$ cat src/rtl/msp_ctrl_pkg.sv
// Shared types and constants for the MSP430-style multicycle control unit.
// Covers FSM states, opcode fields, ALU selects, jump conditions and flag positions.
package msp_ctrl_pkg;

  typedef enum logic [2:0] {
    ST_FETCH  = 3'd0,
    ST_DECODE = 3'd1,
    ST_EXEC   = 3'd2,
    ST_WB     = 3'd3,
    ST_HALT   = 3'd4
  } state_t;

  localparam logic [3:0] OPC_ILLEGAL = 4'h0;
  localparam logic [3:0] OPC_SINGLE  = 4'h1;
  localparam logic [3:0] OPC_JMP_LO  = 4'h2;
  localparam logic [3:0] OPC_JMP_HI  = 4'h3;
  localparam logic [3:0] OPC_DBL_MIN = 4'h4;

  localparam logic [3:0] ALU_MOV  = 4'd0;
  localparam logic [3:0] ALU_ADD  = 4'd1;
  localparam logic [3:0] ALU_ADDC = 4'd2;
  localparam logic [3:0] ALU_SUBC = 4'd3;
  localparam logic [3:0] ALU_SUB  = 4'd4;
  localparam logic [3:0] ALU_CMP  = 4'd5;
  localparam logic [3:0] ALU_DADD = 4'd6;
  localparam logic [3:0] ALU_BIT  = 4'd7;
  localparam logic [3:0] ALU_BIC  = 4'd8;
  localparam logic [3:0] ALU_BIS  = 4'd9;
  localparam logic [3:0] ALU_XOR  = 4'd10;
  localparam logic [3:0] ALU_AND  = 4'd11;
  localparam logic [3:0] ALU_RRC  = 4'd12;
  localparam logic [3:0] ALU_SWPB = 4'd13;
  localparam logic [3:0] ALU_RRA  = 4'd14;
  localparam logic [3:0] ALU_SXT  = 4'd15;

  localparam logic [2:0] JC_JNE = 3'b000;
  localparam logic [2:0] JC_JEQ = 3'b001;
  localparam logic [2:0] JC_JNC = 3'b010;
  localparam logic [2:0] JC_JC  = 3'b011;
  localparam logic [2:0] JC_JN  = 3'b100;
  localparam logic [2:0] JC_JGE = 3'b101;
  localparam logic [2:0] JC_JL  = 3'b110;
  localparam logic [2:0] JC_JMP = 3'b111;

  localparam int FLAG_C = 0;
  localparam int FLAG_Z = 1;
  localparam int FLAG_N = 2;
  localparam int FLAG_V = 3;

endpackage

$ cat src/rtl/msp_jmp_cond.sv
// Jump condition evaluator: maps the 3-bit condition code and {V,N,Z,C}
// status flags to a branch-taken decision.
module msp_jmp_cond
  import msp_ctrl_pkg::*;
(
  input  logic [2:0] cond,
  input  logic [3:0] flags,
  output logic       taken
);

  always_comb begin
    taken = 1'b0;
    case (cond)
      JC_JNE: taken = ~flags[FLAG_Z];
      JC_JEQ: taken = flags[FLAG_Z];
      JC_JNC: taken = ~flags[FLAG_C];
      JC_JC:  taken = flags[FLAG_C];
      JC_JN:  taken = flags[FLAG_N];
      JC_JGE: taken = ~(flags[FLAG_N] ^ flags[FLAG_V]);
      JC_JL:  taken = flags[FLAG_N] ^ flags[FLAG_V];
      default: taken = 1'b1;
    endcase
  end

endmodule

$ cat src/rtl/msp_ctrl_fsm.sv
// Multicycle control unit: fetch via valid/ack, decode the three instruction
// formats, then drive PC, register-file and ALU strobes one state at a time.
module msp_ctrl_fsm
  import msp_ctrl_pkg::*;
#(
  parameter int DATA_W   = 16,
  parameter int REG_AW   = 4,
  parameter int OFF_W    = 10,
  parameter int ALU_OP_W = 5
) (
  input  logic                clk,
  input  logic                rst,
  output logic                fetch_req,
  input  logic                instr_valid,
  input  logic [DATA_W-1:0]   instr_data,
  input  logic [3:0]          flags,
  output logic                pc_inc,
  output logic                pc_load,
  output logic [DATA_W-1:0]   pc_offset,
  output logic [REG_AW-1:0]   src_reg,
  output logic [REG_AW-1:0]   dst_reg,
  output logic [REG_AW-1:0]   wr_reg,
  output logic                wr_en,
  output logic [ALU_OP_W-1:0] alu_op,
  output logic                byte_op,
  output logic                flags_we,
  output logic [2:0]          state,
  output logic                illegal
);

  // Handshake: fetch_req is held high in FETCH; the first cycle that sees
  // instr_valid=1 completes the transfer. instr_valid is ignored elsewhere.

  state_t              state_q, state_d;
  logic [DATA_W-1:0]   ir;
  logic [3:0]          opc;
  logic                dec_legal, dec_jump, dec_byte;
  logic [ALU_OP_W-1:0] dec_alu;
  logic [REG_AW-1:0]   dec_src, dec_dst;
  logic [2:0]          dec_cond;
  logic                jmp_taken;
  logic [DATA_W-1:0]   off_sext;

  assign opc      = ir[15:12];
  assign dec_cond = {ir[12], ir[11:10]};
  assign state    = state_q;

  always_comb begin
    dec_legal = 1'b0;
    dec_jump  = 1'b0;
    dec_byte  = 1'b0;
    dec_alu   = '0;
    dec_src   = '0;
    dec_dst   = '0;
    if (opc >= OPC_DBL_MIN) begin
      dec_alu   = ALU_OP_W'(opc - OPC_DBL_MIN);
      dec_src   = REG_AW'(ir[11:8]);
      dec_dst   = REG_AW'(ir[3:0]);
      dec_byte  = ir[6];
      // Only register-direct addressing on both operands is supported.
      dec_legal = ~ir[7] && (ir[5:4] == 2'b00);
    end else if (opc == OPC_SINGLE) begin
      dec_src   = REG_AW'(ir[3:0]);
      dec_dst   = REG_AW'(ir[3:0]);
      dec_byte  = ir[6];
      dec_alu   = ALU_OP_W'({2'b11, ir[8:7]});
      dec_legal = ~ir[9];
    end else if (opc == OPC_JMP_LO || opc == OPC_JMP_HI) begin
      dec_jump  = 1'b1;
      dec_legal = 1'b1;
    end
  end

  msp_jmp_cond u_jmp_cond (
    .cond  (dec_cond),
    .flags (flags),
    .taken (jmp_taken)
  );

  assign off_sext  = {{(DATA_W-OFF_W){ir[OFF_W-1]}}, ir[OFF_W-1:0]};
  assign pc_offset = {off_sext[DATA_W-2:0], 1'b0};

  always_ff @(posedge clk or posedge rst) begin
    if (rst) state_q <= ST_FETCH;
    else     state_q <= state_d;
  end

  always_ff @(posedge clk or posedge rst) begin
    if (rst) begin
      ir      <= '0;
      src_reg <= '0;
      dst_reg <= '0;
      wr_reg  <= '0;
      alu_op  <= '0;
      byte_op <= 1'b0;
    end else begin
      if (state_q == ST_FETCH && instr_valid) ir <= instr_data;
      if (state_q == ST_DECODE) begin
        src_reg <= dec_src;
        dst_reg <= dec_dst;
        wr_reg  <= dec_dst;
        alu_op  <= dec_alu;
        byte_op <= dec_byte;
      end
    end
  end

  always_comb begin
    state_d = state_q;
    case (state_q)
      ST_FETCH:  if (instr_valid) state_d = ST_DECODE;
      ST_DECODE: state_d = dec_legal ? ST_EXEC : ST_HALT;
      ST_EXEC:   state_d = dec_jump ? ST_FETCH : ST_WB;
      ST_WB:     state_d = ST_FETCH;
      ST_HALT:   state_d = ST_HALT;
      default:   state_d = ST_HALT;
    endcase
  end

  always_comb begin
    fetch_req = 1'b0;
    pc_inc    = 1'b0;
    pc_load   = 1'b0;
    flags_we  = 1'b0;
    wr_en     = 1'b0;
    illegal   = 1'b0;
    case (state_q)
      // Gated by rst so every output reads 0 while reset is held.
      ST_FETCH:  fetch_req = ~rst;
      ST_DECODE: pc_inc = 1'b1;
      ST_EXEC: begin
        if (dec_jump) pc_load = jmp_taken;
        else flags_we = (alu_op != ALU_OP_W'(ALU_MOV))  &&
                        (alu_op != ALU_OP_W'(ALU_SWPB)) &&
                        (alu_op != ALU_OP_W'(ALU_SXT));
      end
      ST_WB: wr_en = (alu_op != ALU_OP_W'(ALU_CMP)) && (alu_op != ALU_OP_W'(ALU_BIT));
      ST_HALT: illegal = 1'b1;
      default: illegal = 1'b1;
    endcase
  end

endmodule
$ cat config.mk
export PLATFORM = ihp-sg13g2
export DESIGN_NAME = msp_ctrl_fsm
export DESIGN_NICKNAME = d
export VERILOG_FILES = /design/src/rtl/msp_ctrl_pkg.sv /design/src/rtl/msp_jmp_cond.sv /design/src/rtl/msp_ctrl_fsm.sv
export SDC_FILE = /design/constraint.sdc
export NUM_CORES = 1
export LEC_CHECK = 0
export BUFFER_PORTS_ARGS = -buffer_cell sg13g2_buf_2
export CORE_MARGIN = 20
export CORE_UTILIZATION = 45
export CTS_CLUSTER_SIZE = 4
export DETAILED_ROUTE_END_ITERATION = 7
export PLACE_DENSITY = 0.78
export SYNTH_ARGS = -nofsm -noshare
export SYNTH_HDL_FRONTEND = slang
export SYNTH_SLANG_ARGS = --single-unit
$ cat constraint.sdc
create_clock -name clk -period 1.04 [get_ports clk]
set_clock_uncertainty 0.15 [all_clocks]
set_input_delay 0.104 -clock clk [delete_from_list [all_inputs] [get_ports clk]]
set_output_delay 0.104 -clock clk [all_outputs]
set_load 0.1 [all_outputs]
# After elaboration in Yosys (flattened, before gate mapping)
# Index checks and enable logic that the tools add are counted.
totals:
  reg_bits: 33
  latch_bits: 0
  ram_bits: 0
  romBits: 0
  in_bits: 23
  output_inout_bits: 43
  wordCells: 68
  memories: 0
op_classes:
  add_sub_neg: 1
  mul: 0
  n_div: 0
  magnitude_cmp: 1
  eq_ne: 17
  n_shift: 0
  mux: 25
  n_bitwise: 7
  n_reduce_logical: 11
ops:
  columns: ["cell", "count"]
  rows:
  - ["4-bit two-way mux", 4]
  - ["1-bit two-way mux", 15]
  - ["3-bit by 2-bit equality test with 1-bit output (second input constant)", 4]
  - ["3-bit case mux with 4 select lines", 1]
  - ["5-bit by 3-bit inequality test with 1-bit output (second input constant)", 2]
  - ["5-bit by 4-bit inequality test with 1-bit output (second input constant)", 2]
  - ["3-bit equality test (second input constant)", 3]
  - ["4-bit by 2-bit equality test with 1-bit output (second input constant)", 2]
  - ["1-bit case mux with 7 select lines", 1]
  - ["3-bit by 1-bit equality test with 1-bit output (second input constant)", 2]
  - ["3-bit logical NOT", 2]
  - ["3-bit two-way mux", 2]
  - ["1-bit NOT", 6]
  - ["1-bit logical AND", 5]
  - ["5-bit two-way mux", 1]
  - ["5-bit nonzero test", 1]
  - ["4-bit by 3-bit subtractor with 5-bit output (second input constant)", 1]
  - ["4-bit by 1-bit equality test with 1-bit output (second input constant)", 1]
  - ["4-bit by 3-bit >= comparator with 1-bit output (second input constant)", 1]
  - ["4-bit OR reduction", 1]
  - ["2-bit logical NOT", 1]
  - ["2-bit two-way mux", 1]
  - ["2-bit inequality test (second input constant)", 1]
  - ["1-bit logical OR", 1]
  - ["1-bit bitwise XOR", 1]

# Logic depth before layout (Yosys ltp)
# Gate-level depths: netlist (run 1).
depth:
  word_depth: 7
  depth_mapped: 6
  ltp_nobuf: 5

# Hierarchy
# Synthesis (run 1) repeated with hierarchy kept, for this count alone.
unflattened:
  cells_unflattened: 161
  area_unflattened_um2: 2902.9
modules_own_cells:
  columns: ["module", "instances", "cells_each", "area_each_um2"]
  rows:
  - ["msp_ctrl_fsm", 1, 148, 2775.8]
  - ["msp_jmp_cond", 1, 13, 127.0]

# Least setup slack after synthesis (run 1)
# OpenSTA, ideal clock, no wires.
synth_path:
  kind: "reg2out"
  from: "register state_q[1], in the netlist state[1]"
  to: "output fetch_req"
  arrival_time_ns: 1.778
  required_ns: 0.786
  path_slack_ns: -0.992
  stages_incl_launch_ff: 2
  path_buffers: 0
  path_cell_list: "dfrbpq_1 > nor4_1"
synth_via:
  elab_chain_len: 2
synth_lines:
  columns: ["item", "line_no", "rtl"]
  rows:
  - ["start, declared", "msp_ctrl_fsm.sv:34", "state_t state_q, state_d;"]
  - ["start signal, assigned", "msp_ctrl_fsm.sv:85", "else state_q <= state_d;"]
  - ["3-bit logical NOT", "msp_ctrl_fsm.sv:127", "case (state_q)"]
  - ["1-bit two-way mux", "msp_ctrl_fsm.sv:127", null]
  - ["end, declared", "msp_ctrl_fsm.sv:13", "output logic fetch_req,"]
# No other way between the ends.

# Final worst setup path (run 1)
layout_path:
  from: "register state_q[2], in the netlist state[2]"
  to: "output pc_load"
layout_via:
  elab_chain_len: 2
layout_lines:
  columns: ["item", "line_no", "rtl"]
  rows:
  - ["3-bit by 2-bit equality test with 1-bit output", "msp_ctrl_fsm.sv:127", null]
  - ["1-bit two-way mux", "msp_ctrl_fsm.sv:127", null]
  - ["end, declared", "msp_ctrl_fsm.sv:18", "output logic pc_load,"]
# No other way between the ends.

==> flow_summary_export.csv, run 1 <==
group,metric,value,unit
grt,grt_max_degree,9,
route,dr_wl_metal3,2670,um
route,drtAntennaViolNets,0,
timing,max-slew-margin-rel,91.1,%
die,row_count,20,
setup_path,slowest_delay,190,ps
setup_path,endpoint_kind,"primary output",
finish,instances_no_fill,266,
grt,track_usage,6.54,%
clocking,clkSlewWorstSetupHoldPaths,40,ps
timing,worst_pin_slew,224,ps
clocking,clock-sinks,32,
place,routabilityCongestion,0.558,
setup_path,crit_family,"buffers and inverters",
die,dieWidth,120,um
route,viasPerCell,5.41,
finish,fillers,218,
synth,ys_ff_latch,32,
setup_path,startpoint_type,"flip-flop",
synth,synth_comb_area_leader,"simple AND/OR/NAND/NOR gates",
timing,setup_slack,-211,ps
synth,synth_ff_type,"dfrbpq_1",
setup_path,worstPathRequired,790,ps
timing,maxSlewViolCount,0,
timing,clock.fmax,799,MHz
timing,drv_fanout,0,
synth,syn_area,2850,um^2
power,ir_drop,7850,uV
finish,antenna_cells_inserted,0,
route,drt-initial-drc-count,97,
flow_run,drv_cap,0,
setup_path,cp.arrival,1000,ps
timing,min_period,1250,ps
finish,area_delta_synth_final,58.7,%
route,vias,1440,
synth,ys_types,28,
synth,synth.largest_area_cell,"dfrbpq_1",
synth,synth_compound_area_share,9.10,%
finish,multi_input_area,1080,um^2
run_status,status,"finished with violations",
finish,regMostFlops,"ir",
clocking,cts_buffers,9,
route,wl,7130,um
timing,rsz0062_at_grt,"true",
synth,yosysWarnings,1,
route,wl_metal4,120,um
run_status,violations,"negative setup slack",
route,drcViolationCount,0,
synth,syn_avg_cell_area,18.6,um^2
power,p_leak,145,nW
finish,drive_gt1_share,45.1,%
grt,grt_pass1_wl,9950,um
clocking,htreeDepth,3,
finish,largest_register_ffs,16,
die,n_tap_cell,0,
synth,yosysMostFrequentCell,"dfrbpq_1",
grt,grt_overflow_total,0,
route,drt-metal2-wl,4340,um
synth,synth_cells,153,
place,dp_cells,214,
die,dieArea,14300,um^2
power,power.density,543,nW/um^2
finish,final-seq-area,1580,um^2
power,power,2.45,mW
synth,synth.area.mux_share,11.5,%
synth,synth-simple-area-share,14.3,%
timing,hold_viol,0,
clocking,root_buffer,"buf_4",
setup_path,crit_chain,"inv_2 > nand3_1 > buf_2 > or2_1 > a21oi_2 > buf_16",
route,routedWlPerCell,26.8,um
setup_path,crit_type,"reg -> out",
clocking,clock_latency,220,ps
grt,grt_pass1_vias,1437,
synth,ys_top_cells_by_area,"dfrbpq_1, mux2_1, buf_1",
timing,hold_slack,98.5,ps
timing,setup_viol,35,
setup_path,path_buf_inv,3,
route,firstDrtPassIters,4,
synth,synth_top_area_share,55.0,%
die,ios,66,
hold_path,hold_class,"in -> async",
die,die_h,120,um
setup_path,slowest_stage,"dfrbpq_2",
die,coreArea,5990,um^2
die,initial_utilization,47.6,%
synth,yosysSeqAreaShare,55.0,%
timing,fin_crit_sh,120,%
setup_path,critical_path.max_fanout,2,
clocking,cts_tree,"built",
synth,yosys-top-cells-count,"dfrbpq_1, buf_1, mux2_1, a21o_1, nor2_1",
grt,antenna_found_initial,0,
place,io_buffers,63,
clocking,ctsLongestPathBuffers,2,
synth,synthXorXnorAreaFrac,0.510,%
place,hpwlAfterDp,4860,um
finish,fin_nets,284,
-- worst paths after layout --
check,depth (start not counted),endpoint,startpoint,slack [ps]
worst min-delay path,2,state[1],rst,100
max in group asynchronous,3,src_reg[2],rst,410
min in group clk,5,state[0],instr_valid,120
worst min register to register,2,alu_op[0],alu_op[0],160
worst max register to register,11,state[0],state[2],-200
worst max-delay path,6,pc_load,state[2],-210
-- per-layer routing --
layer / share of wire, % / vias to the layer above / GRT usage (%)
Metal1: - / 752 / -
Metal5: 0 / - / 0
Metal2: 61 / 664 / 18.4
Metal3: 37 / 24 / 9.03
Metal4: 1.7 / 0 / 0
-- logic make-up after synthesis --
group           count (synthesis)
compound gates                 24
xor+xnor                        1
buf+inv                        33
flops                          32
mux                            18
other cells                     1
simple gates                   44
-- final cells by class --
class	count	share of cell area (%)
timing repair buffer	124	36.0
sequential	32	35.0
multi-input combinational	87	23.8
clock buffer	16	4.01
inverter	5	0.803
tie	2	0.321
-- through the flow --
| step | cell area [um^2] | setup slack, ps | TNS [ps] | util [%] |
|---|---|---|---|---|
| finish | 4520 | -211 | -1980 | 75.5 |
| global route | 4520 | -270 | -3760 | 75.5 |
| CTS | 4260 | -191 | -735 | 71.1 |
| detailed placement | 3590 | 2.70 | 0 | 59.9 |
| global placement | 3590 | 12.5 | 0 | 59.9 |
| floorplan | 2980 | -326 | -1960 | - |
-- where the power goes --
group	switching (mW)	internal (mW)
Combinational	0.0481	0.0666
Clock	0.290	0.391
Sequential	0	1.66
Total	0.338	2.12
-- repair_timing --
item,CTS,global route
setup buffers,14,9
hold buffers,16,0
setup endpoints to repair,13,42
pin swaps,8,7
gates resized for setup,24,30
endpoints found under the hold margin,16,0
-- cell usage in the layout, fill, tap and decap left out, drive strengths merged --
cell         count
nand4            2
a21o             9
dlygate4sd3     16
or3              1
nor4             3
buf            124
nand2            4
nand2b           4
mux2            18
a21oi            6
and3             1
a22oi            5
nand3            2
tielo            2
nand3b           2
nor2b            4
nor3             2
or2              2
inv              5
dfrbpq          32
o21ai            4
and2             6
and4             1
nor2            10
xnor2            1
Power figures use the tool's default switching activity.
==> run 2, diff against run 1 <==
- GPL_TIMING_DRIVEN: not set -> 0
==> run 2 against run 1 <==
Compared with the run above:
- the run still ends with negative setup slack unresolved
- via count up 11%
- utilization up 3.4 points
- global-route usage grew 0.58 points
- critical path depth is the same
- non-clock buffer count grew 18
- sequential share of layout area is 1.4 points lower
- hold slack worse by 14 ps
- die area did not move
- routed wire length grew 16%
- count of clock-buffer cells in the layout stayed put
- design area is 4.5% higher
==> flow_summary_export.csv, run 2 (synthesis gave the netlist of run 1 again) <==
group,metric,value,unit
route,viasPerCell,5.62,
clocking,htreeDepth,3,
timing,fin_crit_sh,120,%
clocking,clock-sinks,32,
setup_path,crit_path_start,"state[2]",
die,row_count,20,
finish,final_util,78.9,%
die,dieWidth,120,um
timing,drv_fanout,0,
route,drt-initial-drc-count,90,
finish,regMostFlops,"ir",
clocking,cts_tree,"built",
place,routabilityCongestion,0.557,
finish,layout_common_cells,"buf_2, buf_1, dfrbpq_1",
flow_run,drv_cap,0,
setup_path,rr_endpoint,"ir[2]",
setup_path,cp.arrival,1000,ps
clocking,cts_buffers,9,
timing,hold_viol,0,
timing,max-slew-margin-rel,90.6,%
timing,rsz0062_at_grt,"true",
clocking,ctsLongestPathBuffers,2,
finish,largest_register_ffs,16,
hold_path,hold_class,"in -> async",
route,routedWlPerCell,29.1,um
setup_path,ff2ff_path_depth,8,
setup_path,r2r_slack,-160,ps
finish,fin_nets,302,
grt,grt_pass1_vias,1586,
setup_path,worstPathRequired,790,ps
timing,clock.fmax,799,MHz
route,drtAntennaViolNets,0,
clocking,clkSlewWorstSetupHoldPaths,40,ps
setup_path,endpoint_kind,"primary output",
grt,track_usage,7.12,%
route,wl,8270,um
place,hpwlAfterDp,4930,um
power,ir_drop,4870,uV
timing,setup_viol,32,
setup_path,r2r_start,"state[2]",
grt,grt_max_degree,9,
die,ios,66,
finish,drive_gt1_share,44.0,%
die,dieArea,14300,um^2
run_status,violations,"negative setup slack",
grt,antenna_found_initial,0,
setup_path,critical_path.max_fanout,3,
clocking,clock_latency,210,ps
finish,area_delta_synth_final,65.8,%
finish,antenna_cells_inserted,0,
clocking,root_buffer,"buf_4",
setup_path,crit_path_end,"pc_load",
run_status,status,"finished with violations",
timing,min_period,1250,ps
finish,instances_no_fill,284,
timing,worst_pin_slew,235,ps
setup_path,startpoint_type,"flip-flop",
place,dp_cells,226,
route,vias,1597,
die,initial_utilization,47.6,%
timing,fin_tns_setup,-3120,ps
timing,maxSlewViolCount,0,
power,p_leak,136,nW
place,io_buffers,63,
die,n_tap_cell,0,
die,coreArea,5990,um^2
timing,hold_slack,84.1,ps
route,firstDrtPassIters,4,
timing,setup_slack,-212,ps
die,die_h,120,um
finish,layout_commonest_cell,"buf_2",
power,power.density,521,nW/um^2
setup_path,crit_type,"reg -> out",
grt,grt_overflow_total,0,
grt,grt_pass1_wl,11000,um
route,drcViolationCount,0,
-- run 2: how the worst min path moves through the flow --
stage | endpoint | slack [ps] | cells past startpoint
2_1_floorplan | ir[0] | 90 | 1
3_3_place_gp | src_reg[1] | 140 | 2
3_5_place_dp | src_reg[1] | 140 | 2
4_1_cts | wr_reg[3] | 80 | 3
5_1_grt | wr_reg[3] | 100 | 3
6_report | wr_reg[3] | 80 | 3
-- run 2: area by class of cell --
| class | instances | area, um^2 |
|---|---|---|
| Buffer | 26 | 292 |
| Clock buffer | 16 | 181 |
| Fill cell | 207 | 1260 |
| Inverter | 5 | 36.3 |
| Multi-Input combinational cell | 87 | 1070 |
| Sequential cell | 32 | 1590 |
| Tie cell | 2 | 14.5 |
| Timing Repair Buffer | 116 | 1540 |
-- run 2: metal layers --
| layer | vias to the layer above | global-route usage [%] | wire [um] | part of all wire, % |
|---|---|---|---|---|
| Metal1 | 785 | - | - | - |
| Metal2 | 728 | 20.1 | 4430 | 54 |
| Metal3 | 84 | 9.79 | 3060 | 37 |
| Metal4 | 0 | 0 | 775 | 9.4 |
| Metal5 | - | 0 | 0 | 0 |
-- run 2: repair_timing --
item                                   CTS  global route
hold buffers                            16             0
gates cloned                             0             0
setup endpoints to repair               34            39
gates resized for setup                 42            31
pin swaps                                9            14
endpoints found under the hold margin   16             0
setup buffers                           17            14
-- run 2: where the power goes --
part           switching, mW  total, mW  internal, mW
logic                 0.0495      0.111        0.0614
registers                  0       1.66          1.66
clock network          0.303      0.695         0.392
-- run 2: stage by stage --
| stage | power [mW] | setup WS (ps) | instance area [um^2] |
|---|---|---|---|
| finish | 2.46 | -212 | 4720 |
| global route | 2.52 | -266 | 4720 |
| CTS | 2.47 | -158 | 4450 |
| detailed placement | 1.75 | -225 | 3610 |
| global placement | 1.74 | -245 | 3550 |
| floorplan | 1.71 | -326 | 2980 |
-- run 2: critical path: stages, from the launching register on --
cell	delay [ps]
dfrbpq_2	200
inv_2	50
nand3_1	130
buf_1	110
or2_1	110
a21oi_2	70
buf_8	120
==> run 3, diff against run 2 <==
- BUFFER_PORTS_ARGS: -buffer_cell sg13g2_buf_2 -> -buffer_cell sg13g2_buf_4
- SETUP_SLACK_MARGIN: not set -> 0.15
==> run 3 against run 2 <==
Compared with the run above:
- the run now fails in global routing (5_1_grt)
- synthesized cell count did not move
- area after synthesis unchanged
==> flow_summary_export.csv, run 3 <==
group,metric,value,unit
clocking,cts_buffers,9,
place,routabilityCongestion,0.575,
die,row_count,20,
synth,synth.largest_area_cell,"dfrbpq_1",
synth,yosysWarnings,1,
timing,endpoint_type,"primary output",
synth,yosysSeqAreaShare,55.0,%
synth,ys_types,28,
synth,syn_avg_cell_area,18.6,um^2
place,io_buffers,63,
place,dpl_cell_area,3990,um^2
clocking,ctsLongestPathBuffers,2,
synth,syn_area,2850,um^2
synth,yosysMostFrequentCell,"dfrbpq_1",
die,dieWidth,120,um
die,ios,66,
synth,synth_cells,153,
grt,grt_max_degree,9,
synth,yosys-top-cells-count,"dfrbpq_1, buf_1, mux2_1, a21o_1, nor2_1",
clocking,htreeDepth,3,
synth,ys_top_cells_by_area,"dfrbpq_1, mux2_1, buf_1",
clocking,clock-sinks,32,
synth,synth_ff_type,"dfrbpq_1",
synth,ys_ff_latch,32,
run_status,error,"[ERROR DPL-0038] Utilization greater than 100%, impossible to legalize",
die,die_h,120,um
synth,synth_top_area_share,55.0,%
run_status,status,"stopped before the end",
run_status,lastStage,"global routing (5_1_grt)",
timing,crit_endpoint,"pc_load",
place,hpwlAfterDp,5300,um
die,initial_utilization,47.6,%
place,dp_cells,226,
clocking,root_buffer,"buf_4",
[run 3: cell counts after synthesis]
No cell type changed its count.
[run 3: kinds of logic after synthesis]
logic type             Yosys count  share of synthesized area, %
flip-flops                      32                          55.0
XOR/XNOR                         1                         0.510
buffers and inverters           33                          9.36
AO/OA/AOI/OAI                   24                          9.10
multiplexers                    18                          11.5
AND/OR/NAND/NOR                 44                          14.3
other                            1                         0.255
[run 3: stage by stage]
step	TNS (ps)	setup slack, ps
detailed placement	-3890	-230
CTS	-2820	-165
floorplan	-1960	-326
global placement	-213	-42.0
[run 3: timing repair]
action	CTS
setup buffers	32
resized for setup	107
pin swaps	16
hold buffers	16
endpoints found under the hold margin	16
setup endpoints to repair	67
cloned	0
==> run 4, diff against run 3 <==
- CORE_AREA: not set -> 20 20 111 114
- CORE_MARGIN: 20 -> not set
- CORE_UTILIZATION: 45 -> not set
- CTS_CLUSTER_SIZE: 4 -> not set
- DIE_AREA: not set -> 0 0 131 134
- PLACE_DENSITY: 0.78 -> not set
- PLACE_DENSITY_LB_ADDON: not set -> 0.15
- SETUP_SLACK_MARGIN: 0.15 -> not set
- clock period: 1.04 -> 1.4 ns (I/O delays scaled with it)
==> run 4 against run 3 <==
Compared with the run above:
- the run now ends clean
==> flow_summary_export.csv, run 4 (synthesis gave the netlist of run 1 again) <==
group,metric,value,unit
route,wl_metal4,15,um
timing,fin_tns_setup,0,ps
grt,grt_pass1_vias,1397,
run_status,status,"finished, final reports clean",
route,drt-metal2-wl,3990,um
finish,regMostFlops,"ir",
timing,min_period,1300,ps
clocking,clock-sinks,32,
timing,hold_viol,0,
route,routedWlPerCell,25.7,um
clocking,htreeDepth,3,
power,ir_drop,2510,uV
grt,grt_overflow_total,0,
timing,worst_pin_slew,252,ps
place,routabilityCongestion,0.519,
clocking,root_buffer,"buf_4",
flow_run,drv_cap,0,
power,power.density,428,nW/um^2
setup_path,slowest_stage,"dfrbpq_1",
grt,grt_pass1_wl,10000,um
clocking,ctsLongestPathBuffers,2,
setup_path,endpoint_kind,"primary output",
clocking,postCtsSetupRepairBufs,0,
timing,clock.fmax,772,MHz
timing,drv_fanout,0,
setup_path,crit_type,"reg -> out",
route,firstDrtPassIters,4,
finish,area_delta_synth_final,52.4,%
clocking,cts_buffers,9,
timing,maxSlewViolCount,0,
hold_path,hold_class,"in -> async",
die,dieWidth,131,um
finish,drive_gt1_share,35.7,%
timing,fin_crit_sh,92.5,%
place,hpwlAfterDp,5110,um
setup_path,crit_chain,"nand3b_1 > a21o_1 > nand4_1 > a21oi_2 > buf_8",
timing,max-slew-margin-rel,90.0,%
finish,layout_common_cells,"buf_4, buf_1, dfrbpq_1",
route,viasPerCell,4.95,
die,die_h,134,um
route,wl,6640,um
die,dieArea,17600,um^2
clocking,clock_latency,230,ps
timing,rsz0062_at_grt,"false",
grt,grt_max_degree,9,
setup_path,path_buf_inv,1,
setup_path,slowest_delay,240,ps
route,drcViolationCount,0,
die,ios,66,
clocking,cts_tree,"built",
timing,setup_viol,0,
route,vias,1278,
setup_path,startpoint_type,"flip-flop",
setup_path,critical_path.max_fanout,6,
die,row_count,24,
finish,largest_register_ffs,16,
finish,layout_commonest_cell,"buf_4",
finish,fin_nets,276,
die,coreArea,8230,um^2
setup_path,crit_family,"flip-flops",
route,dr_wl_metal3,2630,um
setup_path,worstPathRequired,1110,ps
route,drt-initial-drc-count,57,
route,drtAntennaViolNets,0,
timing,hold_slack,145,ps
die,initial_utilization,34.6,%
setup_path,cp.arrival,1010,ps
die,n_tap_cell,0,
grt,track_usage,5.48,%
grt,antenna_found_initial,0,
power,p_leak,276,nW
place,io_buffers,63,
clocking,clkSlewWorstSetupHoldPaths,40,ps
finish,antenna_cells_inserted,0,
run 4: final timing paths:
| path | from | end | cells after the start | slack (ps) |
|---|---|---|---|---|
| hold reg to reg | src_reg[1] | src_reg[1] | 2 | 160 |
| min in group clk | instr_valid | ir[15] | 4 | 150 |
| setup / recovery | ir[10] | pc_load | 5 | 100 |
| setup reg to reg | state[2] | ir[5] | 6 | 160 |
| hold / removal | rst | wr_reg[2] | 3 | 150 |
| max in group asynchronous | rst | src_reg[0] | 4 | 650 |
run 4: metrics by stage:
stage | worst slack [ps] | utilization [%] | cell area, um^2 | total power [mW] | instances
6_report | 105 | 52.7 | 4340 | 1.86 | 258
5_1_grt | 9.30 | 52.7 | 4340 | 1.91 | 258
4_1_cts | 18.7 | 52.4 | 4320 | 1.86 | 258
3_5_place_dp | 137 | 47.1 | 3870 | 1.31 | 226
3_3_place_gp | 28.9 | 46.3 | 3810 | 1.31 | 217
2_1_floorplan | -2.39 | - | 2890 | 1.27 | 154
run 4: what timing repair did:
item	4_1_cts	5_1_grt
setup endpoints to repair	0	2
hold buffers	16	0
endpoints found under the hold margin	16	0
resized for setup	0	4
run 4: metal layers:
layer	GRT usage (%)	part of all wire (%)
Metal5	0	0
Metal4	0	0.23
Metal3	7.47	40
Metal2	15.7	60
run 4: layout make-up:
class	count	area, um^2
Sequential cell	32	1580
Fill cell	488	3890
Tie cell	2	14.5
Inverter	5	30.8
Multi-Input combinational cell	87	1030
Timing Repair Buffer	88	1260
Clock buffer	16	181
Buffer	28	240
run 4: power by group:
| part | internal (mW) | switching (mW) |
|---|---|---|
| combinational | 0.0588 | 0.0364 |
| clock | 0.291 | 0.240 |
| sequential | 1.23 | 0 |
| total | 1.58 | 0.276 |
run 4: worst reg2reg max path, stage by stage (launching register included):
cell      delay [ps]
dfrbpq_2         220
nor2_2            40
nand3_1           50
buf_4            140
buf_8            100
buf_1            220
mux2_1           210
